This design was run with modified .lib files in place of the original ASAP7 PDK's. Gate delays, capacitances and power were changed (see the excerpt below), so these are not the results of the original ASAP7. The PDK's .lef, .gds and wire RC files are unchanged.

**src/rtl/bin14_to_bcd_seq.sv**
```systemverilog
// Sequential double-dabble converter: 14-bit unsigned binary to 4 packed BCD digits, saturating at 9999.
// Latency: start accepted at edge k, done pulses in the cycle after edge k+14; one conversion per 15 cycles.
// Backpressure: start is ignored while busy; a new operand can be accepted in the done cycle.
module bin14_to_bcd_seq #(
  parameter int IN_WIDTH = 14,
  parameter int DIGITS   = 4,
  parameter int MAX_VAL  = 9999
) (
  input  logic                  clk,
  input  logic                  reset,
  input  logic                  start,
  input  logic [IN_WIDTH-1:0]   bin_in,
  output logic                  busy,
  output logic                  done,
  output logic [4*DIGITS-1:0]   bcd,
  output logic                  overflow
);

  // One spare digit so values above MAX_VAL convert without wrapping.
  localparam int                   ACC_W    = 4 * (DIGITS + 1);
  localparam int                   NIBS     = DIGITS + 1;
  localparam logic [3:0]           LAST_CNT = 4'(IN_WIDTH - 1);
  localparam logic [IN_WIDTH-1:0]  MAX_IN   = IN_WIDTH'(MAX_VAL);
  localparam logic [4*DIGITS-1:0]  SAT_BCD  = {DIGITS{4'h9}};

  typedef enum logic [1:0] {
    S_IDLE    = 2'd0,
    S_CONVERT = 2'd1,
    S_DONE    = 2'd2
  } state_t;

  state_t                r_state;
  state_t                w_state_nxt;
  logic [ACC_W-1:0]      r_acc;
  logic [ACC_W-1:0]      w_acc_nxt;
  logic [IN_WIDTH-1:0]   r_shreg;
  logic [3:0]            r_count;
  logic                  r_ovf_pend;
  logic                  w_accept;
  logic                  w_commit;
  logic [3:0]            w_nib;
  logic                  w_carry;

  // State register; reset always returns to IDLE, aborting any conversion.
  always_ff @(posedge clk) begin
    if (reset) begin
      r_state <= S_IDLE;
    end else begin
      r_state <= w_state_nxt;
    end
  end

  // Next-state decode plus busy/done strobes and the accept/commit controls.
  always_comb begin
    w_state_nxt = r_state;
    busy        = 1'b0;
    done        = 1'b0;
    w_accept    = 1'b0;
    w_commit    = 1'b0;
    case (r_state)
      S_IDLE: begin
        if (start) begin
          w_accept    = 1'b1;
          w_state_nxt = S_CONVERT;
        end
      end
      S_CONVERT: begin
        busy = 1'b1;
        if (r_count == LAST_CNT) begin
          w_commit    = 1'b1;
          w_state_nxt = S_DONE;
        end
      end
      S_DONE: begin
        done = 1'b1;
        if (start) begin
          w_accept    = 1'b1;
          w_state_nxt = S_CONVERT;
        end else begin
          w_state_nxt = S_IDLE;
        end
      end
      default: begin
        w_state_nxt = S_IDLE;
      end
    endcase
  end

  // One double-dabble step: add 3 to every nibble >= 5, then shift left with
  // the binary MSB entering the units digit and each nibble's MSB carrying up.
  always_comb begin
    w_acc_nxt = '0;
    w_nib     = '0;
    w_carry   = r_shreg[IN_WIDTH-1];
    for (int i = 0; i < NIBS; i++) begin
      w_nib = r_acc[4*i +: 4];
      if (w_nib >= 4'd5) begin
        w_nib = w_nib + 4'd3;
      end
      w_acc_nxt[4*i +: 4] = {w_nib[2:0], w_carry};
      w_carry             = w_nib[3];
    end
  end

  // Scratch registers: loaded on accept, stepped once per CONVERT cycle.
  always_ff @(posedge clk) begin
    if (reset) begin
      r_acc      <= '0;
      r_shreg    <= '0;
      r_count    <= '0;
      r_ovf_pend <= 1'b0;
    end else if (w_accept) begin
      r_acc      <= '0;
      r_shreg    <= bin_in;
      r_count    <= '0;
      r_ovf_pend <= (bin_in > MAX_IN);
    end else if (r_state == S_CONVERT) begin
      r_acc      <= w_acc_nxt;
      r_shreg    <= {r_shreg[IN_WIDTH-2:0], 1'b0};
      r_count    <= r_count + 4'd1;
    end
  end

  // Result registers change only at the commit edge, so the display holds steady between conversions.
  always_ff @(posedge clk) begin
    if (reset) begin
      bcd      <= '0;
      overflow <= 1'b0;
    end else if (w_commit) begin
      if (r_ovf_pend) begin
        bcd      <= SAT_BCD;
        overflow <= 1'b1;
      end else begin
        bcd      <= w_acc_nxt[4*DIGITS-1:0];
        overflow <= 1'b0;
      end
    end
  end

endmodule
```
**config.mk**
```make
export PLATFORM = asap7
export DESIGN_NAME = bin14_to_bcd_seq
export DESIGN_NICKNAME = d
export VERILOG_FILES = /design/src/rtl/bin14_to_bcd_seq.sv
export SDC_FILE = /design/constraint.sdc
export NUM_CORES = 1
export LEC_CHECK = 0
export ABC_AREA = 1
export BC_NLDM_LIB_FILES = /design/modified/asap7sc7p5t_AO_RVT_FF_nldm_211120.lib /design/modified/asap7sc7p5t_INVBUF_RVT_FF_nldm_220122.lib /design/modified/asap7sc7p5t_OA_RVT_FF_nldm_211120.lib /design/modified/asap7sc7p5t_SIMPLE_RVT_FF_nldm_211120.lib /design/modified/asap7sc7p5t_SEQ_RVT_FF_nldm_220123.lib
export BUFFER_PORTS_ARGS = -buffer_cell BUFx2_ASAP7_75t_R
export CAP_MARGIN = 20
export CORE_UTILIZATION = 53
export CORNER = BC
export DETAILED_ROUTE_END_ITERATION = 12
export GPL_TIMING_DRIVEN = 0
export PLACE_DENSITY = 0.85
export SYNTH_ARGS = -nofsm -noshare
export SYNTH_HDL_FRONTEND = slang
export SYNTH_SLANG_ARGS = --single-unit
```
**constraint.sdc**
```tcl
# times in ps, capacitances in fF
create_clock -name clk -period 190 [get_ports clk]
set_input_delay 19 -clock clk [delete_from_list [all_inputs] [get_ports clk]]
set_output_delay 19 -clock clk [all_outputs]
set_load 1 [all_outputs]
```
**asap7_excerpts/config.mk**
```make
# Some lines of asap7/config.mk
# A value set with ?= is a default, which the design's own settings replace.
export DONT_USE_CELLS          = *x1p*_ASAP7* *xp*_ASAP7*
export DONT_USE_CELLS          += SDF* ICG*
export MIN_ROUTING_LAYER       ?= M2
export MIN_CLK_ROUTING_LAYER   ?= M4
export MAX_ROUTING_LAYER       ?= M7
```
**asap7_excerpts/tech.lef**
```lef
# Some lines of asap7/lef/asap7_tech_1x_201209.lef
LAYER M1
  TYPE ROUTING ;
  DIRECTION VERTICAL ;
  PITCH 0.036 ;
  WIDTH 0.018 ;
END M1
LAYER M2
  TYPE ROUTING ;
  DIRECTION HORIZONTAL ;
  WIDTH 0.018 ;
  PITCH 0.045 0.036 ;
END M2
LAYER M3
  TYPE ROUTING ;
  DIRECTION VERTICAL ;
  PITCH 0.036 ;
  WIDTH 0.018 ;
END M3
LAYER M4
  TYPE ROUTING ;
  DIRECTION HORIZONTAL ;
  PITCH 0.048 ;
  WIDTH 0.024 ;
END M4
LAYER M5
  TYPE ROUTING ;
  DIRECTION VERTICAL ;
  PITCH 0.048 ;
  WIDTH 0.024 ;
END M5
LAYER M6
  TYPE ROUTING ;
  DIRECTION HORIZONTAL ;
  PITCH 0.064 ;
  WIDTH 0.032 ;
END M6
LAYER M7
  TYPE ROUTING ;
  DIRECTION VERTICAL ;
  PITCH 0.064 ;
  WIDTH 0.032 ;
  TYPE ROUTING ;
  DIRECTION VERTICAL ;
END M7
# Some lines of asap7/lef/asap7sc7p5t_28_R_1x_220121a.lef
SITE asap7sc7p5t
  CLASS CORE ;
  SIZE 0.054 BY 0.270 ;
END asap7sc7p5t
```
**asap7_excerpts/setRC.tcl**
```tcl
# Some lines of asap7/setRC.tcl
# kohm/um and fF/um, for estimates until the routed wires are extracted.
set_layer_rc -layer M2 -resistance 4.62311E-02 -capacitance 1.84542E-01
set_layer_rc -layer M3 -resistance 3.63251E-02 -capacitance 1.53955E-01
set_layer_rc -layer M4 -resistance 2.03083E-02 -capacitance 1.89434E-01
set_layer_rc -layer M5 -resistance 1.93005E-02 -capacitance 1.71593E-01
set_layer_rc -layer M6 -resistance 1.18619E-02 -capacitance 1.76146E-01
set_layer_rc -layer M7 -resistance 1.25311E-02 -capacitance 1.47030E-01
set_wire_rc -signal -resistance 3.23151E-02 -capacitance 1.73323E-01
set_wire_rc -clock -resistance 5.13971E-02 -capacitance 1.44549E-01
```
**asap7_excerpts/modified/cells.lib**
```liberty
/* modified .lib (not the original values) */
/* Excerpt of the modified library that the flow read. It holds, for a selection of cell families,
   the type with the most total area after synthesis of run 1. Some cells of the worst setup path
   after layout of run 1 are included. Delay tables are given for some arcs of that path, cut to the
   rows and columns near its slews and loads. Of an arc's conditions, only those that set its delay
   on the path are kept. Further tables are examples, with their first few index points only. All
   files have the units and conditions of the first. Other cells, attributes and tables are omitted.
   */
/* /design/modified/asap7sc7p5t_AO_RVT_FF_nldm_211120.lib (modified) */
library (asap7sc7p5t_AO_RVT_FF_nldm_211120) {
  delay_model : table_lookup;
  capacitive_load_unit (1,ff);
  leakage_power_unit : "1pW";
  time_unit : "1ps";
  voltage_unit : "1V";
  input_threshold_pct_fall : 50;
  input_threshold_pct_rise : 50;
  nom_voltage : 0.77;
  output_threshold_pct_fall : 50;
  output_threshold_pct_rise : 50;
  slew_lower_threshold_pct_fall : 10;
  slew_lower_threshold_pct_rise : 10;
  slew_upper_threshold_pct_fall : 90;
  slew_upper_threshold_pct_rise : 90;
  lu_table_template (delay_template_7x7_x1) {
    variable_1 : input_net_transition;
    variable_2 : total_output_net_capacitance;
  }
  power_lut_template (power_template_7x7_x1) {
    variable_1 : input_transition_time;
    variable_2 : total_output_net_capacitance;
  }
  cell (AOI21x1_ASAP7_75t_R) {
    area : 0.11664;
    leakage_power () {
      value : 76.753;
    }
    pin (Y) {
      direction : output;
      function : "(!A1 * !B) + (!A2 * !B)";
      max_capacitance : 23.04;
      timing () {
        related_pin : "B";
        timing_sense : negative_unate;
        timing_type : combinational;
        when : "(A1 * !A2)";
        cell_rise (delay_template_7x7_x1) {
          index_1 ("5, 10, 20");
          index_2 ("0.36, 0.72, 1.44");
          values ( \
            "7.30629, 8.40742, 10.512", \
            "8.93553, 10.0395, 12.1685", \
            "11.2298, 12.7032, 15.3787" \
          );
        }
      }
      internal_power () {
        related_pin : "B";
        when : "(!A1 * !A2)";
        rise_power (power_template_7x7_x1) {
          index_1 ("5, 10, 20");
          index_2 ("0.36, 0.72");
          values ( \
            "0.315056, 0.319695", \
            "0.309754, 0.312327", \
            "0.313872, 0.314792" \
          );
        }
      }
    }
    pin (A1) {
      direction : input;
      capacitance : 1.21499;
    }
    pin (A2) {
      direction : input;
      capacitance : 1.06797;
    }
    pin (B) {
      direction : input;
      capacitance : 1.21679;
    }
  }
}
/* /design/modified/asap7sc7p5t_INVBUF_RVT_FF_nldm_220122.lib (modified) */
library (asap7sc7p5t_INVBUF_RVT_FF_nldm_211120) {
  lu_table_template (delay_template_7x7_x1) {
    variable_1 : input_net_transition;
    variable_2 : total_output_net_capacitance;
  }
  cell (BUFx2_ASAP7_75t_R) {
    area : 0.0729;
    leakage_power () {
      value : 111.333;
    }
    pin (Y) {
      direction : output;
      function : "A";
      max_capacitance : 92.16;
    }
    pin (A) {
      direction : input;
      capacitance : 0.715532;
    }
  }
  cell (BUFx6f_ASAP7_75t_R) {
    area : 0.1458;
    pin (Y) {
      direction : output;
      function : "A";
      max_capacitance : 184.32;
      timing () {
        related_pin : "A";
        timing_sense : positive_unate;
        timing_type : combinational;
        cell_fall (delay_template_7x7_x1) {
          index_1 ("10, 20, 40");
          index_2 ("5.76, 11.52, 23.04");
          values ( \
            "19.3295, 22.8911, 29.1503", \
            "23.3293, 26.8256, 33.0813", \
            "29.1411, 32.7995, 39.1902" \
          );
        }
      }
    }
    pin (A) {
      direction : input;
      capacitance : 1.65312;
    }
  }
  cell (INVx1_ASAP7_75t_R) {
    area : 0.04374;
    leakage_power () {
      value : 41.4226;
    }
    pin (Y) {
      direction : output;
      function : "!A";
      max_capacitance : 46.08;
    }
    pin (A) {
      direction : input;
      capacitance : 0.711065;
    }
  }
  cell (INVx4_ASAP7_75t_R) {
    area : 0.08748;
    pin (Y) {
      direction : output;
      function : "!A";
      max_capacitance : 184.32;
      timing () {
        related_pin : "A";
        timing_sense : negative_unate;
        timing_type : combinational;
        cell_fall (delay_template_7x7_x1) {
          index_1 ("20, 40, 80");
          index_2 ("2.88, 5.76, 11.52");
          values ( \
            "7.55791, 10.541, 15.1367", \
            "9.45673, 13.4867, 19.6198", \
            "11.7, 17.0182, 25.1348" \
          );
        }
      }
    }
    pin (A) {
      direction : input;
      capacitance : 2.69703;
    }
  }
}
/* /design/modified/asap7sc7p5t_OA_RVT_FF_nldm_211120.lib (modified) */
library (asap7sc7p5t_OA_RVT_FF_nldm_211120) {
  lu_table_template (delay_template_7x7_x1) {
    variable_1 : input_net_transition;
    variable_2 : total_output_net_capacitance;
  }
  cell (OA21x2_ASAP7_75t_R) {
    area : 0.10206;
    pin (Y) {
      direction : output;
      function : "(A1 * B) + (A2 * B)";
      max_capacitance : 92.16;
      timing () {
        related_pin : "B";
        timing_sense : positive_unate;
        timing_type : combinational;
        when : "(A1 * !A2)";
        cell_rise (delay_template_7x7_x1) {
          index_1 ("10, 20");
          index_2 ("1.44, 2.88, 5.76");
          values ( \
            "20.0523, 23.035, 28.1584", \
            "22.15, 25.1284, 30.256" \
          );
        }
      }
    }
    pin (A1) {
      direction : input;
      capacitance : 0.735845;
    }
    pin (A2) {
      direction : input;
      capacitance : 0.771703;
    }
    pin (B) {
      direction : input;
      capacitance : 0.757222;
    }
  }
  cell (OAI21x1_ASAP7_75t_R) {
    area : 0.11664;
    leakage_power () {
      value : 117.215;
    }
    pin (Y) {
      direction : output;
      function : "(!A1 * !A2) + (!B)";
      max_capacitance : 46.08;
    }
    pin (A1) {
      direction : input;
      capacitance : 1.47466;
    }
    pin (A2) {
      direction : input;
      capacitance : 1.28391;
    }
    pin (B) {
      direction : input;
      capacitance : 1.64088;
    }
  }
}
/* /design/modified/asap7sc7p5t_SIMPLE_RVT_FF_nldm_211120.lib (modified) */
library (asap7sc7p5t_SIMPLE_RVT_FF_nldm_250407) {
  lu_table_template (delay_template_7x7) {
    variable_1 : input_net_transition;
    variable_2 : total_output_net_capacitance;
  }
  power_lut_template (power_template_7x7) {
    variable_1 : input_transition_time;
    variable_2 : total_output_net_capacitance;
  }
  cell (AND3x1_ASAP7_75t_R) {
    area : 0.08748;
    cell_leakage_power : 67.7064;
    leakage_power () {
      value : 67.7064;
    }
    pin (Y) {
      direction : output;
      function : "(A * B * C)";
      max_capacitance : 46.08;
      timing () {
        related_pin : "A";
        timing_sense : positive_unate;
        timing_type : combinational;
        cell_rise (delay_template_7x7) {
          index_1 ("5, 10");
          index_2 ("0.72, 1.44");
          values ( \
            "20.2033, 23.4869", \
            "21.814, 25.0793" \
          );
        }
      }
    }
    pin (A) {
      direction : input;
      capacitance : 0.712121;
    }
    pin (B) {
      direction : input;
      capacitance : 0.667567;
    }
    pin (C) {
      direction : input;
      capacitance : 0.703505;
    }
  }
  cell (NAND3x1_ASAP7_75t_R) {
    area : 0.16038;
    cell_leakage_power : 165.928;
    leakage_power () {
      value : 165.928;
    }
    pin (Y) {
      direction : output;
      function : "(!A) + (!B) + (!C)";
      max_capacitance : 46.08;
      timing () {
        related_pin : "A";
        timing_sense : negative_unate;
        timing_type : combinational;
        cell_rise (delay_template_7x7) {
          index_1 ("5, 10");
          index_2 ("0.72, 1.44, 2.88");
          values ( \
            "9.83886, 12.8157, 18.4456", \
            "12.046, 14.9513, 20.5857" \
          );
        }
      }
    }
    pin (A) {
      direction : input;
      capacitance : 1.79006;
    }
    pin (B) {
      direction : input;
      capacitance : 1.74127;
    }
    pin (C) {
      direction : input;
      capacitance : 1.6801;
    }
  }
  cell (NOR2x1_ASAP7_75t_R) {
    area : 0.08748;
    cell_leakage_power : 57.7999;
    leakage_power () {
      value : 57.7999;
    }
    pin (Y) {
      direction : output;
      function : "(!A * !B)";
      max_capacitance : 46.08;
      internal_power () {
        related_pin : "B";
        rise_power (power_template_7x7) {
          index_1 ("5, 10");
          index_2 ("0.72, 1.44, 2.88");
          values ( \
            "0.536155, 0.548545, 0.558511", \
            "0.522379, 0.532654, 0.546196" \
          );
        }
      }
    }
    pin (A) {
      direction : input;
      capacitance : 0.980496;
    }
    pin (B) {
      direction : input;
      capacitance : 0.993771;
    }
  }
  cell (NOR2x2_ASAP7_75t_R) {
    area : 0.1458;
    pin (Y) {
      direction : output;
      function : "(!A * !B)";
      max_capacitance : 92.16;
      timing () {
        related_pin : "B";
        timing_sense : negative_unate;
        timing_type : combinational;
        cell_rise (delay_template_7x7) {
          index_1 ("20, 40");
          index_2 ("5.76, 11.52");
          values ( \
            "19.021, 27.692", \
            "24.311, 34.8595" \
          );
        }
      }
    }
    pin (A) {
      direction : input;
      capacitance : 1.89748;
    }
    pin (B) {
      direction : input;
      capacitance : 2.00392;
    }
  }
  cell (XOR2x2_ASAP7_75t_R) {
    area : 0.16038;
    cell_leakage_power : 246.043;
    leakage_power () {
      value : 246.043;
    }
    pin (Y) {
      direction : output;
      function : "(A * !B) + (!A * B)";
      max_capacitance : 92.16;
      timing () {
        related_pin : "A";
        timing_sense : non_unate;
        timing_type : combinational;
        cell_rise (delay_template_7x7) {
          index_1 ("5, 10");
          index_2 ("1.44, 2.88");
          values ( \
            "28.3998, 31.5782", \
            "30.2038, 33.3873" \
          );
        }
      }
    }
    pin (A) {
      direction : input;
      capacitance : 1.25474;
    }
    pin (B) {
      direction : input;
      capacitance : 1.36299;
    }
  }
}
/* /design/modified/asap7sc7p5t_SEQ_RVT_FF_nldm_220123.lib (modified) */
library (asap7sc7p5t_SEQ_RVT_FF_nldm_220123) {
  lu_table_template (delay_template_7x7) {
    variable_1 : input_net_transition;
    variable_2 : total_output_net_capacitance;
  }
  power_lut_template (passive_power_template_7x1) {
    variable_1 : input_transition_time;
  }
  cell (DFFHQNx1_ASAP7_75t_R) {
    area : 0.2916;
    leakage_power () {
      value : 212.484;
    }
    pin (QN) {
      direction : output;
      function : "IQN";
      max_capacitance : 46.08;
    }
    pin (CLK) {
      direction : input;
      capacitance : 0.631632;
      internal_power () {
        when : "(!D * !QN)";
        fall_power (passive_power_template_7x1) {
          index_1 ("5, 10");
          values ( \
            "0.737237, 0.731286" \
          );
        }
      }
    }
    pin (D) {
      direction : input;
      capacitance : 0.751833;
    }
    ff (IQN,IQNN) {
      clocked_on : "CLK";
      next_state : "!D";
    }
  }
  cell (DFFHQNx2_ASAP7_75t_R) {
    area : 0.30618;
    pin (QN) {
      direction : output;
      function : "IQN";
      max_capacitance : 92.16;
      timing () {
        related_pin : "CLK";
        timing_sense : non_unate;
        timing_type : rising_edge;
        cell_fall (delay_template_7x7) {
          index_1 ("20, 40, 80, 160");
          index_2 ("2.88, 5.76");
          values ( \
            "54.546, 61.9172", \
            "59.0117, 66.3783", \
            "64.8599, 72.2372", \
            "72.3869, 79.7491" \
          );
        }
      }
    }
    pin (CLK) {
      direction : input;
      capacitance : 0.63157;
    }
    pin (D) {
      direction : input;
      capacitance : 0.752079;
    }
    ff (IQN,IQNN) {
      clocked_on : "CLK";
      next_state : "!D";
    }
  }
}
```
(results with the modified .lib)
# Cells and area after synthesis of run 1, for the excerpt's cell types
[synth_cells_by_type]
columns = ["cell_type", "count", "total_area_um2"]
rows = [
  ["DFFHQNx1", 54, 15.746],
  ["AOI21x1", 53, 6.182],
  ["NOR2x1", 34, 2.974],
  ["OAI21x1", 21, 2.449],
  ["INVx1", 52, 2.274],
  ["OA21x2", 20, 2.041],
  ["NOR2x2", 5, 0.729],
  ["XOR2x2", 4, 0.642],
  ["AND3x1", 5, 0.437],
  ["BUFx2", 6, 0.437],
  ["NAND3x1", 2, 0.321],
  ["BUFx6f", 2, 0.292],
  ["INVx4", 2, 0.175],
  ["types not in the excerpt (13)", 53, 6.736],
  ["all cells", 313, 41.436],
]

# Cell delays on the worst setup path of the routed design of run 1
# Loads are pin plus wire capacitance. Wire resistance can move a delay away from a plain table lookup.
[layout_path_start]
path_kind = "reg-to-reg"
launch_clk_at_ps = 62.2
[layout_path_arcs]
columns = ["cell_type", "arc", "edge_in_out", "input_wire_delay_ps", "input_slew_ps", "load_cap_fF", "arc_delay_ps", "t_out_ps"]
rows = [
  ["DFFHQNx2", "CLK to QN", "rise to fall", 0.0, 50.6, 5.09, 66.0, 128.2],
  ["INVx3", "A to Y", "fall to rise", 0.4, 31.6, 4.30, 14.1, 142.7],
  ["NOR2x2", "B to Y", "rise to fall", 0.3, 18.0, 7.83, 19.6, 162.7],
  ["NOR2x2", "B to Y", "fall to rise", 1.5, 30.3, 7.87, 24.8, 188.9],
  ["INVx4", "A to Y", "rise to fall", 1.4, 36.9, 5.30, 12.3, 202.5],
  ["BUFx6f", "A to Y", "fall to fall", 0.2, 16.1, 6.76, 22.2, 224.9],
  ["AOI21x1", "B to Y", "fall to rise", 0.5, 12.5, 0.84, 11.1, 236.5],
  ["OA21x2", "B to Y", "rise to rise", 0.1, 15.4, 1.02, 20.3, 256.9],
]
[layout_capture]
arrival_ps = 257.0
required_time_ps = 238.7
slack_ps = -18.3

(results with the modified .lib)
==> results_dict.tcl, run 1 <==
set metrics [dict create \
    status "finished with violations" \
    violations "negative setup slack" \
    finalNetCount 424 \
    fmax_ghz 4.80 \
    final_antenna_net_count 0 \
    synth_top_area_share_pct 38.0 \
    grt_max_degree 16 \
    fillCellCount 328 \
    final_common_cell "BUFx2" \
    fin_crit_ps 208 \
    syn_inst 313 \
    fin_hold_ws_ps 2.67 \
    ios 36 \
    finalWorstSetupSlack_ps -18.3 \
    slew-limit-headroom_pct 81.2 \
    power.leakage_nw 39.7 \
    skew_ps 6.84 \
    area_growth_pct 25.0 \
    wl_m2_um 317 \
    hpwl_um 515 \
    most-common-layout-cells "BUFx2, INVx1, AOI21x1" \
    drc 0 \
    grt_pass1_wl_um 1320 \
    wl_per_cell_um 1.72 \
    cts_buffer_depth 2 \
    synth_area_leaders "DFFHQNx1, AOI21x1, NOR2x1" \
    r2r_slack_ps -18 \
    vias_per_cell 6.44 \
    cts_tree "done" \
    wl_m3_um 403 \
    drv_cap 0 \
    end_kind "flip-flop" \
    port_buffers 34 \
    crit_required_ps 239 \
    clk_latency_ps 62 \
    synth-seq-cells 54 \
    dpl_cell_area_sq_um 45.8 \
    root_buffer "BUFx2" \
    worst_pin_slew_ps 60.3 \
    min_path_type "in -> reg" \
    finalSetupTns_ps -569 \
    design_area_sq_um 51.8 \
    drt-total-wl_um 811 \
    start_kind "flip-flop" \
    vias 3040 \
    grt_pass1_vias 2875 \
    drt-initial-drc-count 27 \
    period_share_pct 110 \
    core.rowCount 32 \
    die_w_um 10.8 \
    synth_top_area_cell "DFFHQNx1" \
    m4WireLength_um 64 \
    post-route-util_pct 68.1 \
    ir_drop_v 0.00418 \
    multi_input_area_sq_um 22.2 \
    rsz0062_at_grt "yes" \
    setup_viol 47 \
    grt_util_all_layers_pct 8.50 \
    syn_area_sq_um 41.4 \
    path_class "reg -> reg" \
    die-area_sq_um 118 \
    p_per_area_nw_per_um2 16700 \
    globalRouteOverflowTotal 0 \
    synth_cell_types 26 \
    core_sq_um 76.0 \
    slew_viol_final 0 \
    place_congestion 0.520 \
    worstPathArrival_ps 257 \
    numCtsBuffers 5 \
    start_util_pct 54.5 \
    path_clk_slew_ps 51 \
    avgSynthCellArea_sq_um 0.132 \
    seq_area_frac_synth_pct 38.0 \
    drive_gt1_share_pct 37.7 \
    cts_sinks 54 \
    hold_viol_final 0 \
    first_pass_iters 3 \
    syn-num-nets 330 \
    seqCellArea_sq_um 15.8 \
    dieHeight_um 10.8 \
    diodes 0 \
    htree_levels 2 \
    crit_fanout 5 \
    ys_warn_count 1 \
]
-- routing by layer --
| metal | GRT usage [%] | share of wire [%] |
|---|---|---|
| M4 | 1.87 | 7.9 |
| M2 | 20.0 | 39 |
| M5 | 2.53 | 3.2 |
| M3 | 16.9 | 50 |
| M7 | 0 | 0 |
| M6 | 0 | 0 |
-- kinds of logic (layout without fill, tap and decap cells) --
group / Yosys count / after routing / synth area share [%]
compound gates: 123 / 123 / 35.0
xor+xnor: 5 / 5 / 1.94
buf+inv: 69 / 164 / 8.90
flops: 54 / 54 / 38.0
simple gates: 62 / 62 / 16.2
-- repair_timing --
action / 4_1_cts / 5_1_grt
gates resized for setup: 26 / 13
gates cloned: 3 / 0
pin swaps: 7 / 5
endpoints found under the setup margin: 54 / 54
endpoints found under the hold margin: 18 / 1
setup buffers: 20 / 4
hold buffers: 26 / 1
-- worst max-delay path, cell delays in order (launching register included) --
cell and delay [ps]:
DFFHQNx2 66, INVx3 14, NOR2x2 20, NOR2x2 25
INVx4 12, BUFx6f 22, AOI21x1 11, OA21x2 20
-- cells in the mapped netlist (all sizes together) --
cell / number
NOR2: 39
DFFHQN: 54
AND3: 5
AOI211: 2
BUF: 11
AO21: 16
XNOR2: 1
NAND2: 4
OA21: 20
OAI21: 21
AND2: 3
XOR2: 4
OA211: 2
NOR3: 9
AOI221: 9
NAND3: 2
AOI21: 53
INV: 58
-- registers in the layout, summed over array words and instances, names as in the netlist --
| name | cells |
|---|---|
| bcd | 16 |
| overflow | 1 |
| r_acc | 16 |
| r_count | 4 |
| r_ovf_pend | 1 |
| r_shreg | 14 |
| r_state | 2 |
-- worst paths after layout --
path / start / end / depth (start not counted)
min: bin_in[13] / r_ovf_pend / 4
max: r_state[0] / r_acc[10] / 7
max reg2reg: r_state[0] / r_acc[10] / 7
min reg2reg: r_shreg[13] / r_acc[0] / 1
-- power breakdown --
group	internal (mW)	total [mW]	switching, mW
sequential	0.463	0.487	0.0240
combinational	0.0773	0.190	0.113
clock	0.0314	0.186	0.155
-- stage by stage --
step,power (mW),instances,worst slack (ps)
floorplan,0.624,313,-11.1
global placement,0.646,411,-25.4
detailed placement,0.648,411,-27.2
CTS,0.849,467,-15.7
global route,0.883,472,-23.7
finish,0.863,472,-18.3
-- cell type report --
| type | count | area share [%] |
|---|---|---|
| clock inverter | 3 | 0.253 |
| buffer | 11 | 2.45 |
| inverter | 58 | 5.40 |
| sequential | 54 | 30.5 |
| multi-input combinational | 190 | 42.9 |
| tap | 64 | 3.60 |
| timing repair buffer | 87 | 14.2 |
| clock buffer | 5 | 0.704 |
Power figures use the tool's default switching activity.
==> inputs of run 2 (changes only) <==
--- a/config.mk
+++ b/config.mk
@@ -9,11 +9,11 @@
 export BC_NLDM_LIB_FILES = /design/modified/asap7sc7p5t_AO_RVT_FF_nldm_211120.lib /design/modified/asap7sc7p5t_INVBUF_RVT_FF_nldm_220122.lib /design/modified/asap7sc7p5t_OA_RVT_FF_nldm_211120.lib /design/modified/asap7sc7p5t_SIMPLE_RVT_FF_nldm_211120.lib /design/modified/asap7sc7p5t_SEQ_RVT_FF_nldm_220123.lib
 export BUFFER_PORTS_ARGS = -buffer_cell BUFx2_ASAP7_75t_R
 export CAP_MARGIN = 20
-export CORE_UTILIZATION = 53
+export CORE_UTILIZATION = 55
 export CORNER = BC
 export DETAILED_ROUTE_END_ITERATION = 12
 export GPL_TIMING_DRIVEN = 0
-export PLACE_DENSITY = 0.85
+export PLACE_DENSITY = 0.84
 export SYNTH_ARGS = -nofsm -noshare
 export SYNTH_HDL_FRONTEND = slang
 export SYNTH_SLANG_ARGS = --single-unit
==> constraint.sdc (replaced) <==
# times in ps, capacitances in fF
create_clock -name clk -period 239 [get_ports clk]
set_input_delay 23.9 -clock clk [delete_from_list [all_inputs] [get_ports clk]]
set_output_delay 23.9 -clock clk [all_outputs]
set_load 1 [all_outputs]
(results with the modified .lib)
==> run 2 against run 1 <==
  * Clock power fell by 15%
  * Wire length shrank 9.7%
  * The flow now finishes without violations
  * Sequential share of layout area rose by 2.1 points
  * Die area down 3.0%
  * Fmax decreased by 9.8%
  * Final area shrank 6.4%
  * Worst hold slack better by 1.5 ps
  * Utilization fell by 1.1 points
  * Sequential power is 21% lower
  * Non-clock buffer count shrank 26
  * Setup slack better by 26 ps
  * Register-to-register slack better by 26 ps
==> results_dict.tcl, run 2 (synthesized netlist as in run 1, its figures left out) <==
set metrics [dict create \
    slew-limit-headroom_pct 82.1 \
    drive_gt1_share_pct 32.2 \
    crit_family "flip-flops" \
    vias 2867 \
    skew_ps 6.11 \
    period_share_pct 96.6 \
    drc 0 \
    die_w_um 10.7 \
    core.rowCount 31 \
    area_growth_pct 17.0 \
    cts_buffer_depth 2 \
    final_antenna_net_count 0 \
    wl_per_cell_um 1.65 \
    grt_util_m2_pct 18.8 \
    swShare_pct 33.4 \
    diodes 0 \
    port_buffers 34 \
    finalNetCount 398 \
    grt_pass1_vias 2741 \
    start_util_pct 57.3 \
    drt-initial-drc-count 23 \
    pwr-share-comb_pct 19.0 \
    crit_required_ps 288 \
    rsz0062_at_grt "no" \
    path_class "reg -> reg" \
    globalRouteOverflowTotal 0 \
    largestRegisters "bcd: 16 flops, r_acc: 16 flops, r_shreg: 14 flops" \
    fmax_ghz 4.33 \
    m4WireLength_um 66 \
    vias_per_cell 6.46 \
    final_common_cell "BUFx2" \
    clk_latency_ps 62 \
    fin_crit_ps 231 \
    cts_sinks 54 \
    place_congestion 0.531 \
    worstPathArrival_ps 280 \
    grt_max_degree 16 \
    p_int_uw 449 \
    seq_power_share_pct 57.4 \
    most-common-layout-cells "BUFx2, INVx1, AOI21x1, DFFHQNx1, NOR2x1" \
    place_ws_ps 14.9 \
    die-area_sq_um 114 \
    fin_hold_ws_ps 4.15 \
    path_clk_slew_ps 50 \
    grtUsagem4_pct 2.92 \
    first_pass_iters 2 \
    cpMaxStageDelayCell "DFFHQNx2" \
    ios 36 \
    finalWorstSetupSlack_ps 8.12 \
    power.leakage_nw 35.2 \
    dieHeight_um 10.7 \
    path_buf_inv 3 \
    drv_cap 0 \
    cp_common_cell "NOR2x2" \
    core_sq_um 72.3 \
    wl_m3_um 362 \
    finalSetupTns_ps 0 \
    slew_viol_final 0 \
    worst_pin_slew_ps 57.2 \
    status "finished, final reports clean" \
    htree_levels 2 \
    setup_viol 0 \
    root_buffer "BUFx2" \
    busiest_layer "M2" \
    crit_fanout 10 \
    hpwl_um 537 \
    grt_util_all_layers_pct 8.47 \
    p_per_area_nw_per_um2 13900 \
    drt-total-wl_um 732 \
    clkPwrFrac_pct 23.6 \
    hold_viol_final 0 \
    end_kind "flip-flop" \
    grt_pass1_wl_um 1240 \
    wl_m2_um 286 \
    cts_tree "done" \
    ir_drop_v 0.00384 \
    m3_usage_pct 17.3 \
    cpPeakStageDelay_ps 68 \
    p_sw_uw 225 \
    crit_chain "INVx3 -> NOR2x2 -> NOR2x2 -> INVx4 -> BUFx6f -> AO21x1 -> AOI21x1" \
    numCtsBuffers 5 \
    min_path_type "in -> reg" \
    start_kind "flip-flop" \
]
-- run 2: final timing paths --
kind	to	slack [ps]	cells after the start	start
setup / recovery	r_acc[11]	8	7	r_state[0]
hold / removal	r_shreg[3]	4	4	reset
setup reg to reg	r_acc[11]	8	7	r_state[0]
hold reg to reg	r_acc[0]	45	1	r_shreg[13]
-- run 2: worst min-delay path, delay by kind of cell --
| kind | cells | cell delay (ps) |
|---|---|---|
| AOI/OAI and AO/OA | 2 | 23 |
| buffers and inverters | 2 | 36 |
-- run 2: per-layer routing --
layer,up-vias,part of all wire [%]
M1,1165,-
M2,1559,39
M3,125,49
M4,18,9.0
M5,0,2.3
M6,0,0
M7,-,0
-- run 2: final cells by class --
cell class	count	area (sq um)
timing repair buffer	61	4.55
inverter	58	2.70
sequential	54	15.8
clock buffer	6	0.481
buffer	11	1.06
tap	62	1.81
clock inverter	2	0.117
multi-input combinational	190	22.0
fill	357	23.8
-- run 2: what timing repair did --
item                       4_1_cts  5_1_grt
setup endpoints to repair        1        0
hold buffers                    23        1
setup buffers                    3        0
hold endpoints to repair        18        1
resized for setup                4        0
-- run 2: through the flow --
stage | utilization (%) | instance area (sq um) | cells | total power [mW]
floorplan | - | 41.4 | 313 | 0.496
CTS | 66.9 | 48.4 | 443 | 0.675
detailed placement | 63.2 | 45.7 | 409 | 0.515
global route | 67.0 | 48.5 | 444 | 0.693
global placement | 63.2 | 45.7 | 409 | 0.513
finish | 67.0 | 48.5 | 444 | 0.674
-- run 2: power groups by stage --
stage	clock network [mW]	registers, mW	logic (mW)
floorplan	0	0.395	0.101
global placement	0	0.397	0.117
detailed placement	0	0.397	0.118
CTS	0.160	0.387	0.128
global route	0.170	0.389	0.134
finish	0.159	0.387	0.128
==> inputs of run 3 (changes only) <==
--- a/config.mk
+++ b/config.mk
@@ -11,6 +11,7 @@
 export CAP_MARGIN = 20
 export CORE_UTILIZATION = 55
 export CORNER = BC
+export CTS_BUF_LIST = BUFx8_ASAP7_75t_R BUFx16f_ASAP7_75t_R
 export DETAILED_ROUTE_END_ITERATION = 12
 export GPL_TIMING_DRIVEN = 0
 export PLACE_DENSITY = 0.84
(results with the modified .lib)
==> run 3 against run 2 <==
  * Combinational power decreased by 4%
  * Critical endpoint unchanged
  * Fmax increased by 2.2%
  * Register-to-register slack improved by 5 ps
  * Clock skew decreased by 2.2 ps
  * Final area decreased by 1.5%
  * Critical path depth unchanged
  * Non-clock buffer count decreased by 16
  * Critical path type unchanged
  * Sequential power about the same
  * Clock power increased by 37%
==> results_dict.tcl, run 3 (synthesized netlist as in run 1, its figures left out) <==
set metrics [dict create \
    status "finished, final reports clean" \
    port_buffers 34 \
    core_sq_um 72.3 \
    crit_fanout 10 \
    path_class "reg -> reg" \
    cts_sinks 54 \
    fin_crit_ps 226 \
    numCtsBuffers 5 \
    design_area_sq_um 47.7 \
    root_buffer "BUFx8" \
    wl_m3_um 348 \
    grt_util_all_layers_pct 8.18 \
    rsz0062_at_grt "no" \
    period_share_pct 94.5 \
    path_clk_slew_ps 20 \
    final_antenna_net_count 0 \
    grt_pass1_wl_um 1200 \
    fin_hold_ws_ps 3.50 \
    place_congestion 0.531 \
    globalRouteOverflowTotal 0 \
    hold_viol_final 0 \
    finalNetCount 382 \
    largestRegisters "bcd: 16 flops, r_acc: 16 flops, r_shreg: 14 flops" \
    die-area_sq_um 114 \
    vias_per_cell 6.51 \
    ios 36 \
    worst_pin_slew_ps 57.5 \
    worstSetupStartpoint "r_state[0]" \
    vias 2786 \
    pwr-share-comb_pct 17.0 \
    core.rowCount 31 \
    holdCritStartpoint "bin_in[3]" \
    wl_per_cell_um 1.67 \
    worstPathArrival_ps 265 \
    total_power_uw 724 \
    first_pass_iters 3 \
    cts_buffer_depth 2 \
    p_sw_uw 226 \
    finalSetupTns_ps 0 \
    diodes 0 \
    power.leakage_nw 34.7 \
    grt_pass1_vias 2665 \
    grt_max_degree 16 \
    hpwl_um 537 \
    start_util_pct 57.3 \
    drive_gt1_share_pct 29.0 \
    skew_ps 3.95 \
    p_int_uw 498 \
    ir_drop_v 0.00464 \
    area_growth_pct 15.2 \
    dpl_cell_area_sq_um 45.7 \
    clkPwrFrac_pct 30.1 \
    m4WireLength_um 66 \
    start_kind "flip-flop" \
    crit_required_ps 279 \
    wl_m2_um 279 \
    drt-initial-drc-count 29 \
    die_w_um 10.7 \
    dieHeight_um 10.7 \
    final_common_cell "DFFHQNx1" \
    top_layer "M5" \
    end_kind "flip-flop" \
    drc 0 \
    swShare_pct 31.2 \
    slew_viol_final 0 \
    clk_latency_ps 52 \
    seq_power_share_pct 53.0 \
    fmax_ghz 4.43 \
    p_per_area_nw_per_um2 15200 \
    finalWorstSetupSlack_ps 13.2 \
    place_ws_ps 14.9 \
    most-common-layout-cells "DFFHQNx1, INVx1, AOI21x1" \
    reg2reg_from "r_state[0]" \
    min_path_type "in -> reg" \
    setup_viol 0 \
    slew-limit-headroom_pct 82.0 \
    drt-total-wl_um 713 \
    drv_cap 0 \
    cts_tree "done" \
    htree_levels 2 \
]
[run 3: cell types whose count changed in the layout (fill, tap and decap cells not counted)]
cell / change
DFFHQNx2: -1
DFFHQNx1: +1
BUFx3: +2
BUFx8: +6
BUFx6f: -2
BUFx2: -21
BUFx4f: -1
[run 3: critical path: stages, from the launching register on]
cell and delay (ps):
DFFHQNx1 62, INVx3 15, NOR2x2 27, NOR2x2 38, INVx4 11, BUFx6f 24
AO21x1 22, AOI21x1 11
[run 3: final cells by class]
class | instances | area [sq um]
buffer | 11 | 1.01
multi-input combinational | 190 | 22.0
timing repair buffer | 45 | 3.32
inverter | 58 | 2.70
clock inverter | 2 | 0.117
fill | 368 | 24.6
tap | 62 | 1.81
clock buffer | 6 | 1.05
sequential | 54 | 15.7
[run 3: final timing paths]
path           endpoint  slack [ps]  cells after the start
max reg2reg   r_acc[11]          13                      7
max           r_acc[11]          13                      7
min reg2reg    r_acc[0]          46                      1
min          r_shreg[3]           3                      3
[run 3: stage by stage]
stage | std cells | util [%]
final | 428 | 66.0
after global routing | 428 | 66.0
after CTS | 428 | 66.0
after detailed placement | 409 | 63.2
after global placement | 409 | 63.2
after floorplan | 313 | -
[run 3: repair_timing]
action	in CTS	in global routing
gates resized for setup	1	0
hold buffers	8	0
setup buffers	3	0
endpoints found under the hold margin	10	0
endpoints found under the setup margin	1	0
[run 3: per-layer routing]
| metal | global-route usage (%) | up-vias |
|---|---|---|
| M6 | 0 | 0 |
| M4 | 2.56 | 16 |
| M5 | 2.14 | 0 |
| M7 | 0 | - |
| M3 | 16.5 | 121 |
| M2 | 18.6 | 1516 |
| M1 | - | 1133 |
[run 3: power groups by stage]
stage	logic (mW)	clock network [mW]	registers, mW
after detailed placement	0.118	0	0.397
after global routing	0.128	0.229	0.385
after floorplan	0.101	0	0.395
after global placement	0.117	0	0.397
final	0.123	0.218	0.384
after CTS	0.123	0.220	0.384
